===== src/rtl/mii_rx_pkg.sv =====
// Shared definitions for the MII receive frame controller.
//   state_t  : frame sequencing states
//   status_t : per-frame completion codes reported with done
//   PRE_BYTE, SFD_BYTE, HDR_LEN, FCS_LEN : framing constants
//   mac_byte : selects one octet of a station address, MSB-first
package mii_rx_pkg;

  typedef enum logic [2:0] {
    IDLE,
    PRE,
    HDR,
    PAY,
    DROP,
    ERR
  } state_t;

  typedef enum logic [1:0] {
    ST_OK   = 2'd0,
    ST_RUNT = 2'd1,
    ST_ERR  = 2'd2,
    ST_LONG = 2'd3
  } status_t;

  localparam logic [7:0] PRE_BYTE = 8'h55;
  localparam logic [7:0] SFD_BYTE = 8'hD5;
  localparam int         HDR_LEN  = 14;
  localparam int         FCS_LEN  = 4;

  // Octet idx of a 48-bit address as it appears on the wire (idx 0 = MSB).
  function automatic logic [7:0] mac_byte(input logic [47:0] mac, input logic [2:0] idx);
    logic [47:0] shifted;
    shifted = mac << (6'd8 * 6'(idx));
    return shifted[47:40];
  endfunction

endpackage


===== src/rtl/mii_rx_tail_delay.sv =====
// Byte delay line that holds back the last DEPTH bytes of a stream.
// Once full, every push shifts the oldest byte out on pop_d with pop_valid
// asserted for one cycle (the cycle after the push).
//   clk, reset   : clock, asynchronous active-low reset
//   flush        : empty the line (takes priority over push)
//   push, din    : byte to insert
//   pop_valid    : one-cycle strobe, pop_d holds the evicted byte
//   pop_d        : evicted byte (holds its value between strobes)
//   fill         : number of bytes currently held
module mii_rx_tail_delay
  import mii_rx_pkg::*;
#(
  parameter int DEPTH = FCS_LEN
) (
  input  logic                       clk,
  input  logic                       reset,
  input  logic                       flush,
  input  logic                       push,
  input  logic [7:0]                 din,
  output logic                       pop_valid,
  output logic [7:0]                 pop_d,
  output logic [$clog2(DEPTH+1)-1:0] fill
);

  localparam int FW = $clog2(DEPTH + 1);

  logic [7:0] sr [DEPTH];

  // NOTE: the delay line is tiny and its contents must not leak across a
  // reset into the next frame, so it is reset like ordinary state.
  always_ff @(posedge clk or negedge reset) begin
    if (!reset) begin
      for (int i = 0; i < DEPTH; i++) sr[i] <= '0;
      fill      <= '0;
      pop_valid <= 1'b0;
      pop_d     <= '0;
    end else begin
      pop_valid <= 1'b0;
      if (flush) begin
        fill <= '0;
      end else if (push) begin
        sr[0] <= din;
        for (int i = 1; i < DEPTH; i++) sr[i] <= sr[i-1];
        if (fill == FW'(DEPTH)) begin
          pop_valid <= 1'b1;
          pop_d     <= sr[DEPTH-1];
        end else begin
          fill <= fill + 1'b1;
        end
      end
    end
  end

endmodule


===== src/rtl/mii_rx_frame_ctrl.sv =====
// Receive frame controller behind an MII byte de-serialiser.
// Tracks preamble/SFD, parses the 14-byte Ethernet header, filters on the
// destination address and streams the payload with the FCS stripped.
//   clk, reset          : clock, asynchronous active-low reset
//   in_en               : frame active (already synchronous)
//   in_rdy, in_d        : one-cycle byte strobe and byte
//   in_err              : receive error from the MII core
//   promisc             : accept any destination address
//   out_valid, out_d    : payload byte stream, FCS removed
//   eth_type            : EtherType of the current/last accepted frame
//   done, status, len   : end-of-frame report for accepted frames
//   frame_cnt, drop_cnt : saturating good-frame / dropped-frame counters
module mii_rx_frame_ctrl
  import mii_rx_pkg::*;
#(
  parameter logic [47:0] MY_MAC      = 48'h54ff01212324,
  parameter int          MAX_PAYLOAD = 1500,
  parameter int          MIN_PAYLOAD = 46
) (
  input  logic        clk,
  input  logic        reset,
  input  logic        in_en,
  input  logic        in_rdy,
  input  logic [7:0]  in_d,
  input  logic        in_err,
  input  logic        promisc,
  output logic        out_valid,
  output logic [7:0]  out_d,
  output logic [15:0] eth_type,
  output logic        done,
  output logic [1:0]  status,
  output logic [10:0] len,
  output logic [15:0] frame_cnt,
  output logic [15:0] drop_cnt
);

  // Payload bytes (FCS included) beyond which the frame is too long.
  localparam logic [10:0] LONG_LIMIT = 11'(MAX_PAYLOAD + FCS_LEN);
  localparam logic [10:0] MIN_LEN    = 11'(MIN_PAYLOAD);
  localparam logic [10:0] FCS_CNT    = 11'(FCS_LEN);

  state_t      state;
  state_t      st_b;
  status_t     err_st;
  status_t     err_b;
  logic        en_q;
  logic        en_rise;
  logic        en_fall;
  logic [3:0]  pre_cnt;
  logic [3:0]  hdr_idx;
  logic        mac_ok;
  logic        bc_ok;
  logic [10:0] pay_cnt;
  logic [10:0] pay_b;
  logic [10:0] len_b;
  logic        push;
  logic [7:0]  mac_b;
  logic        accept;

  assign en_rise = in_en & ~en_q;
  assign en_fall = ~in_en & en_q;

  // Running address comparison; the decision is taken on header byte 5
  // using the flags accumulated over bytes 0..4 plus the current byte.
  assign mac_b  = mac_byte(MY_MAC, hdr_idx[2:0]);
  assign accept = promisc | (mac_ok & (in_d == mac_b)) | (bc_ok & (in_d == 8'hFF));

  // Effect of the byte/error seen this cycle. End of frame is evaluated on
  // top of these values so a byte arriving with the in_en fall still counts.
  always_comb begin
    // NOTE: every signal written here gets a default first so no path
    // leaves it unassigned and no latch is inferred.
    st_b  = state;
    err_b = err_st;
    pay_b = pay_cnt;
    push  = 1'b0;
    case (state)
      PRE: begin
        if (in_rdy) begin
          if (in_d == SFD_BYTE && pre_cnt != '0) st_b = HDR;
          else if (in_d != PRE_BYTE)             st_b = DROP;
        end
        if (in_err) begin
          st_b  = ERR;
          err_b = ST_ERR;
        end
      end
      HDR: begin
        if (in_rdy) begin
          if (hdr_idx == 4'd5 && !accept)          st_b = DROP;
          else if (hdr_idx == 4'(HDR_LEN - 1))     st_b = PAY;
        end
        if (in_err) begin
          st_b  = ERR;
          err_b = ST_ERR;
        end
      end
      PAY: begin
        if (in_rdy) begin
          push = 1'b1;
          if (pay_cnt != '1) pay_b = pay_cnt + 1'b1;
          if (pay_b > LONG_LIMIT) begin
            st_b  = ERR;
            err_b = ST_LONG;
          end
        end
        // Checked last so a receive error outranks a length violation.
        if (in_err) begin
          st_b  = ERR;
          err_b = ST_ERR;
        end
      end
      ERR: begin
        if (in_err) err_b = ST_ERR;
      end
      default: ;
    endcase
  end

  // The last FCS_LEN bytes are the FCS and never count toward len.
  assign len_b = (pay_b >= FCS_CNT) ? pay_b - FCS_CNT : '0;

  // NOTE: sequential state uses non-blocking assignments only, so every
  // register samples pre-edge values regardless of statement order.
  always_ff @(posedge clk or negedge reset) begin
    if (!reset) begin
      state     <= IDLE;
      en_q      <= 1'b1;   // a frame in flight at reset release is ignored
      err_st    <= ST_OK;
      pre_cnt   <= '0;
      hdr_idx   <= '0;
      mac_ok    <= 1'b0;
      bc_ok     <= 1'b0;
      pay_cnt   <= '0;
      eth_type  <= '0;
      done      <= 1'b0;
      status    <= ST_OK;
      len       <= '0;
      frame_cnt <= '0;
      drop_cnt  <= '0;
    end else begin
      en_q    <= in_en;
      done    <= 1'b0;
      state   <= st_b;
      err_st  <= err_b;
      pay_cnt <= pay_b;

      if (state == PRE && in_rdy && in_d == PRE_BYTE && pre_cnt != '1)
        pre_cnt <= pre_cnt + 1'b1;

      if (state == HDR && in_rdy) begin
        hdr_idx <= hdr_idx + 1'b1;
        if (hdr_idx < 4'd6) begin
          mac_ok <= mac_ok & (in_d == mac_b);
          bc_ok  <= bc_ok & (in_d == 8'hFF);
        end
        if (hdr_idx == 4'd12) eth_type[15:8] <= in_d;
        if (hdr_idx == 4'd13) eth_type[7:0]  <= in_d;
      end

      if (state == IDLE && en_rise) begin
        state   <= PRE;
        err_st  <= ST_OK;
        pre_cnt <= '0;
        hdr_idx <= '0;
        mac_ok  <= 1'b1;
        bc_ok   <= 1'b1;
        pay_cnt <= '0;
      end

      if (en_fall) begin
        state <= IDLE;
        case (st_b)
          PAY: begin
            done <= 1'b1;
            len  <= len_b;
            if (len_b < MIN_LEN) begin
              status <= ST_RUNT;
            end else begin
              status <= ST_OK;
              if (frame_cnt != '1) frame_cnt <= frame_cnt + 1'b1;
            end
          end
          ERR: begin
            done   <= 1'b1;
            len    <= len_b;
            status <= err_b;
          end
          PRE, HDR, DROP: begin
            if (drop_cnt != '1) drop_cnt <= drop_cnt + 1'b1;
          end
          default: ;
        endcase
      end
    end
  end

  // The delay line is emptied whenever no frame is in progress.
  mii_rx_tail_delay #(
    .DEPTH (FCS_LEN)
  ) u_tail (
    .clk       (clk),
    .reset     (reset),
    .flush     (state == IDLE),
    .push      (push),
    .din       (in_d),
    .pop_valid (out_valid),
    .pop_d     (out_d),
    .fill      ()
  );

endmodule

===== config.mk =====
export PLATFORM = ihp-sg13g2
export DESIGN_NAME = mii_rx_frame_ctrl
export DESIGN_NICKNAME = d
export VERILOG_FILES = /design/src/rtl/mii_rx_pkg.sv /design/src/rtl/mii_rx_tail_delay.sv /design/src/rtl/mii_rx_frame_ctrl.sv
export SDC_FILE = /design/constraint.sdc
export NUM_CORES = 1
export LEC_CHECK = 0
export BUFFER_PORTS_ARGS = -buffer_cell sg13g2_buf_2
export CAP_MARGIN = 20
export CORE_AREA = 18 18 188 191
export CTS_CLUSTER_DIAMETER = 50
export DETAILED_ROUTE_END_ITERATION = 12
export DIE_AREA = 0 0 206 209
export PLACE_DENSITY = 0.71
export SYNTH_ARGS = -nofsm -noshare
export SYNTH_HDL_FRONTEND = slang
export SYNTH_HIERARCHICAL = 1
export SYNTH_SLANG_ARGS = --single-unit

===== constraint.sdc =====
create_clock -name clk -period 2.8 [get_ports clk]
set_input_delay 0.42 -clock clk [delete_from_list [all_inputs] [get_ports clk]]
set_output_delay 0.42 -clock clk [all_outputs]
set_load 0.03 [all_outputs]

==> impl_metrics.ini, run 1 <==
[status]
status = finished, violations left
violations = fanout limit

[placed_design]
post-dp-hpwl_um = 15600
place_congestion = 0.458
dp_cells = 711
port-buffer-count = 84
place_area_mm2 = 0.0127

[synth]
synth-seq-cells = 133
ys.warnings.count = 4
yosysTopAreaCellShare_pct = 54.3
synthFlopType = dfrbpq_1
netlist_area_mm2 = 0.0120
synth_fp_nets = 626
synth.distinct_cells = 36
syn_area_per_cell_um2 = 19.6
synth_area_leader_cell = dfrbpq_1
syn_inst = 612
yosys-top-cells-area = dfrbpq_1 (54%), mux2_1 (11%), nand4_1 (2.8%), xnor2_1 (2.8%), xor2_1 (2.8%)
synth-seq-area-share_pct = 54.3

[setup_path]
cp-start-kind = flop
arrival_ns = 2.57
critPathMaxFanout = 8
critPathKind = reg2reg
cp-end-kind = flop
crit_required_ns = 3.05

[die]
design.core.area_mm2 = 0.0288
die_area_mm2 = 0.0431
chipHeight_um = 209
rows = 45
start_util_pct = 41.6
ioPinCount = 85
nWellTaps = 0
die_w_um = 206

[cells_and_area]
area_growth_pct = 18.5
design_area_mm2 = 0.0142
multiInputGateArea_mm2 = 0.00487
diodes = 0
fin_cells = 765
seqCellArea_mm2 = 0.00652
drive_gt1_share_pct = 18.8
fill_cells = 1607
fin_nets = 776

[sta]
drv_fanout = 1
max_freq_ghz = 0.431
slew_viol_final = 0
fin_crit_sh_pct = 82.9
worstMarginPinSlew_ns = 0.437
hold_viol_final = 0
fin_skew_ns = 0.00629
rsz0062_at_grt = no
slew_headroom_pct = 82.6
period_minus_slack_ns = 2.32
fin_setup_tns_ns = 0
holdWs_ns = 0.189
finalSetupViolCount = 0

[detailed_routing]
avgViaCountPerCell = 6.49
first_pass_iters = 4
post-route-drc-count = 0
drt_iter0_markers = 280
wl_metal2_um = 12000
wl_per_cell_um = 27.0
wl_metal3_um = 8170
routed_wl_um = 20700
drtAntennaViolNets = 0
route.metal4.wl_um = 459
dr_total_vias = 4962

[cts]
cts_tree = done
cts_root_buffer = buf_8
postCtsHoldBufs = 0
cts.sinks = 133
cts_resized = 0
clock_path_buffers = 3
cts_setup_buffers = 0
clk_pin_slew_worst_paths_ns = 0.02
insertion_delay_ns = 0.37
htree_num_levels = 5
cts_buffers = 49

[global_routing]
grt_pass1_wl_um = 33300
grt_max_degree = 17
grt_usage_pct = 6.50
grt_pass1_vias = 5101
grt_overflow_total = 0
antenna_found_initial = 0

[pwr]
power_leakage_nw = 1010
power_density_mw_per_mm2 = 384
power_mw = 5.46
ir_worst_vdd_uv = 5080

[flow_run]
drv_cap = 0

[hold_path]
min_path_type = in2reg
-- worst paths after layout --
path,cells past startpoint,to,slack (ns),start
setup / recovery,10,drop_cnt[14]$_DFFE_PN0P_,0.48,hdr_idx[1]$_DFFE_PN0P_
hold / removal,2,en_q$_DFF_PN1_,0.19,in_en
setup reg to reg,10,drop_cnt[14]$_DFFE_PN0P_,0.48,hdr_idx[1]$_DFFE_PN0P_
hold reg to reg,1,drop_cnt[12]$_DFFE_PN0P_,0.29,drop_cnt[12]$_DFFE_PN0P_
max in group asynchronous,4,u_tail/fill[2]$_DFFE_PN0P_,1.78,reset
min in group asynchronous,1,drop_cnt[11]$_DFFE_PN0P_,0.27,reset
-- through the flow --
| stage | util [%] | worst slack, ns |
|---|---|---|
| 5_1_grt | 49.3 | 0.302 |
| 3_3_place_gp | 44.0 | 0.256 |
| 4_1_cts | 49.3 | 0.507 |
| 2_1_floorplan | - | 0.772 |
| 6_report | 49.3 | 0.478 |
| 3_5_place_dp | 44.0 | 0.165 |
-- flip-flops by register name, indices dropped and copies added (netlist names), 8 cells and up --
signal / count
frame_cnt: 16
u_tail/sr: 32
eth_type: 16
pay_cnt: 11
drop_cnt: 16
u_tail/pop_d: 8
len: 11
-- logic make-up after synthesis --
logic type                Yosys count  synth area share, %
muxes                              75                 11.4
and+or+nand+nor                   234                 18.4
xor gates and xnor gates           46                 5.57
AOI/OAI and AO/OA                  62                 5.25
DFF                               133                 54.3
buffers and inverters              62                 5.02
-- layout by cell type, fill, tap and decap left out, types with 2 or more instances in the layout --
cell,synthesis,final
or2_1,7,7
nor4_2,2,2
nor2_1,40,40
a221oi_1,3,3
a21o_1,9,9
mux2_2,2,2
o21ai_1,20,20
buf_2,10,86
dfrbpq_1,133,133
and2_1,20,20
nand3b_1,4,4
nand2_1,27,27
xor2_1,23,23
nand4_1,31,31
inv_1,21,26
a22oi_1,10,10
nor2b_1,10,10
buf_8,6,33
xnor2_1,23,23
or3_1,4,4
a21oi_1,20,20
and4_1,7,7
nand2b_1,17,17
nand3_1,17,17
nor3_1,26,26
nor4_1,13,13
buf_16,1,16
and3_1,4,4
buf_1,19,53
mux2_1,73,73
-- synthesized netlist by cell type (4+ instances only) --
cell / count
a21o_1: 9
a21oi_1: 20
a22oi_1: 10
and2_1: 20
and3_1: 4
and4_1: 7
buf_1: 19
buf_2: 10
buf_4: 5
buf_8: 6
dfrbpq_1: 133
inv_1: 21
mux2_1: 73
nand2_1: 27
nand2b_1: 17
nand3_1: 17
nand3b_1: 4
nand4_1: 31
nor2_1: 40
nor2b_1: 10
nor3_1: 26
nor4_1: 13
o21ai_1: 20
or2_1: 7
or3_1: 4
xnor2_1: 23
xor2_1: 23
-- layout make-up --
type | count | share of cell area, %
clock buffer | 49 | 10.6
clock inverter | 5 | 0.191
inverter | 21 | 0.804
multi-input combinational | 417 | 34.3
sequential | 133 | 45.8
timing repair buffer | 140 | 8.30
-- worst max-delay path, stage by stage, from the launching register on --
cell,delay [ns]
dfrbpq_1,0.26
buf_1,0.21
xor2_1,0.12
a22oi_1,0.12
a22oi_1,0.13
a21o_1,0.15
a221oi_1,0.33
a21oi_1,0.34
buf_1,0.18
nor3_1,0.18
mux2_1,0.19
-- where the power goes --
group	internal, mW	switching [mW]	total, mW
logic	0.135	0.223	0.358
registers	2.68	0.0509	2.73
clock network	1.70	0.679	2.38
total	4.51	0.953	5.46
-- layer usage --
layer | vias to the layer above | share of wire (%) | global-route usage, %
Metal1 | 2558 | - | -
Metal2 | 2322 | 58 | 17.6
Metal3 | 82 | 40 | 9.12
Metal4 | 0 | 2.2 | 0.131
Metal5 | - | 0 | 0
Note: power is estimated with default switching activity, not from simulation.
==> inputs of run 2 (changes only) <==
Clock period 2.8 ns to 2.2 ns, I/O delays scaled along.
==> run 2 against run 1 <==
  * The flow still finishes with violations (fanout limit)
  * Worst setup slack worse by 0.39 ns
  * Worst hold slack got worse by 0.089 ns
  * Sequential power rose by 27%
  * Core utilization increased by 0.79 points
  * Critical path type unchanged
  * Critical endpoint is now frame_cnt[2]$_DFFE_PN0P_
==> impl_metrics.ini, run 2 (synthesis results as in run 1) <==
[global_routing]
grt_overflow_total = 0
grt_max_degree = 17
antenna_found_initial = 0
grt_pass1_wl_um = 34700
grt_usage_pct = 6.81
grt_pass1_vias = 5079

[detailed_routing]
post-route-drc-count = 0
wl_metal2_um = 12600
drtAntennaViolNets = 0
dr_total_vias = 5115
route.metal4.wl_um = 678
wl_metal3_um = 8380
drt_iter0_markers = 297
routed_wl_um = 21600
first_pass_iters = 4
avgViaCountPerCell = 6.47
wl_per_cell_um = 27.4

[setup_path]
worstRegToRegCells = 11
critPathKind = reg2reg
crit_required_ns = 2.44
timing.rr.start = pay_cnt[0]$_DFF_PN0_
r2r_slack_ns = 0.09
cp-end-kind = flop
critPathMaxFanout = 6
cp-start-kind = flop
arrival_ns = 2.35
r2r_end = frame_cnt[2]$_DFFE_PN0P_

[cts]
cts.sinks = 133
cts_tree = done
clk_pin_slew_worst_paths_ns = 0.02
htree_num_levels = 5
cts_buffers = 49
clock_path_buffers = 3
cts_root_buffer = buf_8
insertion_delay_ns = 0.36
postCtsHoldBufs = 0

[die]
design.core.area_mm2 = 0.0288
start_util_pct = 41.6
rows = 45
die_w_um = 206
chipHeight_um = 209
die_area_mm2 = 0.0431
nWellTaps = 0
ioPinCount = 85

[hold_path]
min_from = in_en
whs_endpoint = en_q$_DFF_PN1_
min_path_type = in2reg
whs_path_depth = 2

[sta]
slew_viol_final = 0
holdWs_ns = 0.101
hold_viol_final = 0
period_minus_slack_ns = 2.11
worstMarginPinSlew_ns = 0.449
fin_skew_ns = 0.00943
fin_ws_ns = 0.0915
max_freq_ghz = 0.474
finalSetupViolCount = 0
fin_crit_sh_pct = 95.8
drv_fanout = 1
slew_headroom_pct = 82.1

[flow_run]
drv_cap = 0

[cells_and_area]
largest_reg_flops = 32
max_flop_register = u_tail/sr
drive_gt1_share_pct = 19.2
layout_commonest_cell = dfrbpq_1
fill_cells = 1585
fin_cells = 791
diodes = 0
fin_nets = 802
area_growth_pct = 20.4
layout_common_cells = dfrbpq_1 (133), buf_2 (91), mux2_1 (73), buf_1 (73), nor2_1 (40)

[placed_design]
post-dp-hpwl_um = 16100
dp_slack_ns = 0.0423
place_congestion = 0.456
dp_cells = 727
port-buffer-count = 84

[pwr]
ir_worst_vdd_uv = 9620
power_leakage_nw = 1000
power_density_mw_per_mm2 = 483
power_mw = 6.97

[status]
status = finished, violations left
violations = fanout limit
## run 2: what timing repair did
item | 4_1_cts | 5_1_grt
endpoints found under the setup margin | 0 | 18
resized for setup | 0 | 3
setup buffers | 0 | 10
## run 2: how the worst max path moves through the flow
| stage | startpoint | end | slack [ns] | cells after the start |
|---|---|---|---|---|
| after detailed placement | in_rdy | frame_cnt[2]$_DFFE_PN0P_ | 0.04 | 11 |
| after global placement | in_d[3] | frame_cnt[4]$_DFFE_PN0P_ | 0.12 | 13 |
| after floorplan | in_d[7] | len[10]$_DFFE_PN0P_ | 0.26 | 12 |
| after CTS | pay_cnt[3]$_DFF_PN0_ | frame_cnt[2]$_DFFE_PN0P_ | 0.03 | 10 |
| final | pay_cnt[0]$_DFF_PN0_ | frame_cnt[2]$_DFFE_PN0P_ | 0.09 | 11 |
| after global routing | pay_cnt[0]$_DFF_PN0_ | frame_cnt[10]$_DFFE_PN0P_ | -0.03 | 13 |
## run 2: final cells by class
type	instances	area (um2)	area share [%]
clock inverters	5	27.2	0.188
repair buffers	166	1390	9.65
clock buffers	49	1500	10.4
inverters	21	114	0.792
flip-flops and latches	133	6520	45.1
multi-input cells	417	4890	33.8
## run 2: per-layer routing
layer	vias up	track usage, %	part of all wire (%)
Metal1	2610	-	-
Metal2	2352	18.7	58
Metal3	153	9.45	39
Metal4	0	0	3.1
Metal5	-	0	0
## run 2: report_power, final
part | internal, mW | switching [mW] | total, mW
Clock | 2.16 | 0.870 | 3.03
Combinational | 0.182 | 0.290 | 0.471
Sequential | 3.41 | 0.0651 | 3.47
## run 2: critical path: stages, from the launching register on
cell      delay [ns]
dfrbpq_1        0.25
nand4_1         0.23
nor4_2          0.21
buf_1           0.13
nand2_1         0.07
mux2_2          0.19
nor4_2          0.18
xor2_1          0.19
or3_2           0.18
buf_1           0.10
nand4_1         0.14
xnor2_1         0.12
## run 2: metrics by stage
stage	utilization [%]	cell area [um2]	TNS (ns)
6_report	50.1	14400	0
4_1_cts	49.8	14400	0
2_1_floorplan	-	12000	0
3_5_place_dp	44.5	12800	0
5_1_grt	50.1	14400	-0.140
3_3_place_gp	44.5	12800	0
==> inputs of run 3 (changes only) <==
Settings changed: PLACE_DENSITY 0.71 to default.
==> run 3 against run 2 <==
  * The run still ends with fanout limit unresolved
  * Routed wire length shrank 1.2%
  * Cell area shrank 0.16%
  * Critical path depth grew 1
  * Sequential share of layout area grew 0.086 points
==> impl_metrics.ini, run 3 (synthesis results as in run 1) <==
[status]
status = finished, violations left
violations = fanout limit

[detailed_routing]
drtAntennaViolNets = 0
routed_wl_um = 21400
dr_total_vias = 4982
drt_iter0_markers = 259
first_pass_iters = 4
post-route-drc-count = 0
wl_per_cell_um = 27.3
avgViaCountPerCell = 6.35

[cts]
clk_pin_slew_worst_paths_ns = 0.02
htree_num_levels = 5
cts.sinks = 133
cts_root_buffer = buf_8
cts_buffers = 49
clock_path_buffers = 3
postCtsHoldBufs = 0
insertion_delay_ns = 0.37
cts_tree = done

[sta]
worstMarginPinSlew_ns = 0.432
drv_fanout = 1
fin_crit_sh_pct = 93.9
fin_skew_ns = 0.00460
slew_viol_final = 0
hold_viol_final = 0
max_freq_ghz = 0.484
finalSetupViolCount = 0
slew_headroom_pct = 82.8
fin_setup_tns_ns = 0
rsz0062_at_grt = no
holdWs_ns = 0.0945
period_minus_slack_ns = 2.07

[global_routing]
grt_overflow_total = 0
grt_max_degree = 17
grt_pass1_wl_um = 34700
grt_pass1_vias = 5361
antenna_found_initial = 0
grt_usage_pct = 6.87

[die]
rows = 45
die_area_mm2 = 0.0431
chipHeight_um = 209
design.core.area_mm2 = 0.0288
start_util_pct = 41.6
nWellTaps = 0
ioPinCount = 85
die_w_um = 206

[setup_path]
slowest_delay_ns = 0.23
critPathKind = reg2reg
arrival_ns = 2.31
path_cells = nand4_1 -> buf_2 -> nor4_2 -> buf_2 -> nand2_1 -> mux2_2 -> nor4_2 -> xor2_1 -> or3_2 -> buf_4 -> nand4_1 -> xnor2_1
r2r_end = frame_cnt[3]$_DFFE_PN0P_
critPathMaxFanout = 8
timing.rr.start = pay_cnt[3]$_DFF_PN0_
worstRegToRegCells = 12
cp_slowest_cell = xor2_1
crit_required_ns = 2.44
r2r_slack_ns = 0.13
cp-start-kind = flop
cp-end-kind = flop

[hold_path]
whs_endpoint = en_q$_DFF_PN1_
min_path_type = in2reg
whs_path_depth = 2
min_from = in_en

[flow_run]
drv_cap = 0

[placed_design]
port-buffer-count = 84
place_congestion = 0.480
post-dp-hpwl_um = 16400

[cells_and_area]
fin_nets = 795
fill_cells = 1600
drive_gt1_share_pct = 20.3
diodes = 0
layout_commonest_cell = dfrbpq_1
area_growth_pct = 20.2
max_flop_register = u_tail/sr
layout_common_cells = dfrbpq_1 (132), buf_2 (94), mux2_1 (73)
largest_reg_flops = 32

[pwr]
ir_worst_vdd_uv = 4750
power_mw = 6.98
power_density_mw_per_mm2 = 484
power_leakage_nw = 1000
==> run 3: worst max-delay path by stage <==
stage                           start                        end  slack, ns
2_1_floorplan                 in_d[7]        len[10]$_DFFE_PN0P_       0.26
3_3_place_gp                   in_rdy   frame_cnt[1]$_DFFE_PN0P_       0.07
3_5_place_dp                   in_rdy   frame_cnt[3]$_DFFE_PN0P_       0.05
4_1_cts          pay_cnt[3]$_DFF_PN0_  frame_cnt[13]$_DFFE_PN0P_       0.10
5_1_grt        hdr_idx[2]$_DFFE_PN0P_   frame_cnt[4]$_DFFE_PN0P_     0.0003
6_report         pay_cnt[3]$_DFF_PN0_   frame_cnt[3]$_DFFE_PN0P_       0.13
==> run 3: worst max-delay path, delay by kind of cell (launching register included) <==
kind | cells | cell delay, ns
AND/OR/NAND/NOR | 6 | 0.81
buffers and inverters | 3 | 0.36
XOR/XNOR | 2 | 0.35
flip-flops | 1 | 0.22
multiplexers | 1 | 0.19
==> run 3: area by class of cell <==
class,instances,area [um2],share of cell area [%]
clock inverters,5,27.2,0.189
multi-input cells,417,4880,33.9
repair buffers,159,1370,9.50
flip-flops and latches,133,6520,45.2
clock buffers,49,1500,10.4
inverters,21,114,0.793
==> run 3: repair_timing <==
| item | 4_1_cts | 5_1_grt |
|---|---|---|
| gates resized for setup | 0 | 5 |
| endpoints found under the setup margin | 0 | 26 |
| setup buffers | 0 | 4 |
==> run 3: per-layer routing <==
metal | global-route usage, % | vias to the layer above | wire length, um
Metal5 | 0 | - | 0
Metal1 | - | 2597 | -
Metal2 | 16.9 | 2309 | 11600
Metal4 | 0.0809 | 0 | 329
Metal3 | 11.0 | 76 | 9440
==> run 3: power breakdown <==
group	switching [mW]	internal [mW]
logic	0.287	0.181
registers	0.0707	3.41
clock network	0.868	2.16
==> run 3: stage by stage <==
stage                     std cells  area (um2)  utilization, %  setup WS [ns]
after floorplan                 612       12000               -          0.262
after global placement          726       12800            44.5         0.0656
after detailed placement        726       12800            44.5         0.0503
after CTS                       780       14400            49.8          0.101
after global routing            784       14400            50.0       0.000298
final                           784       14400            50.0          0.134
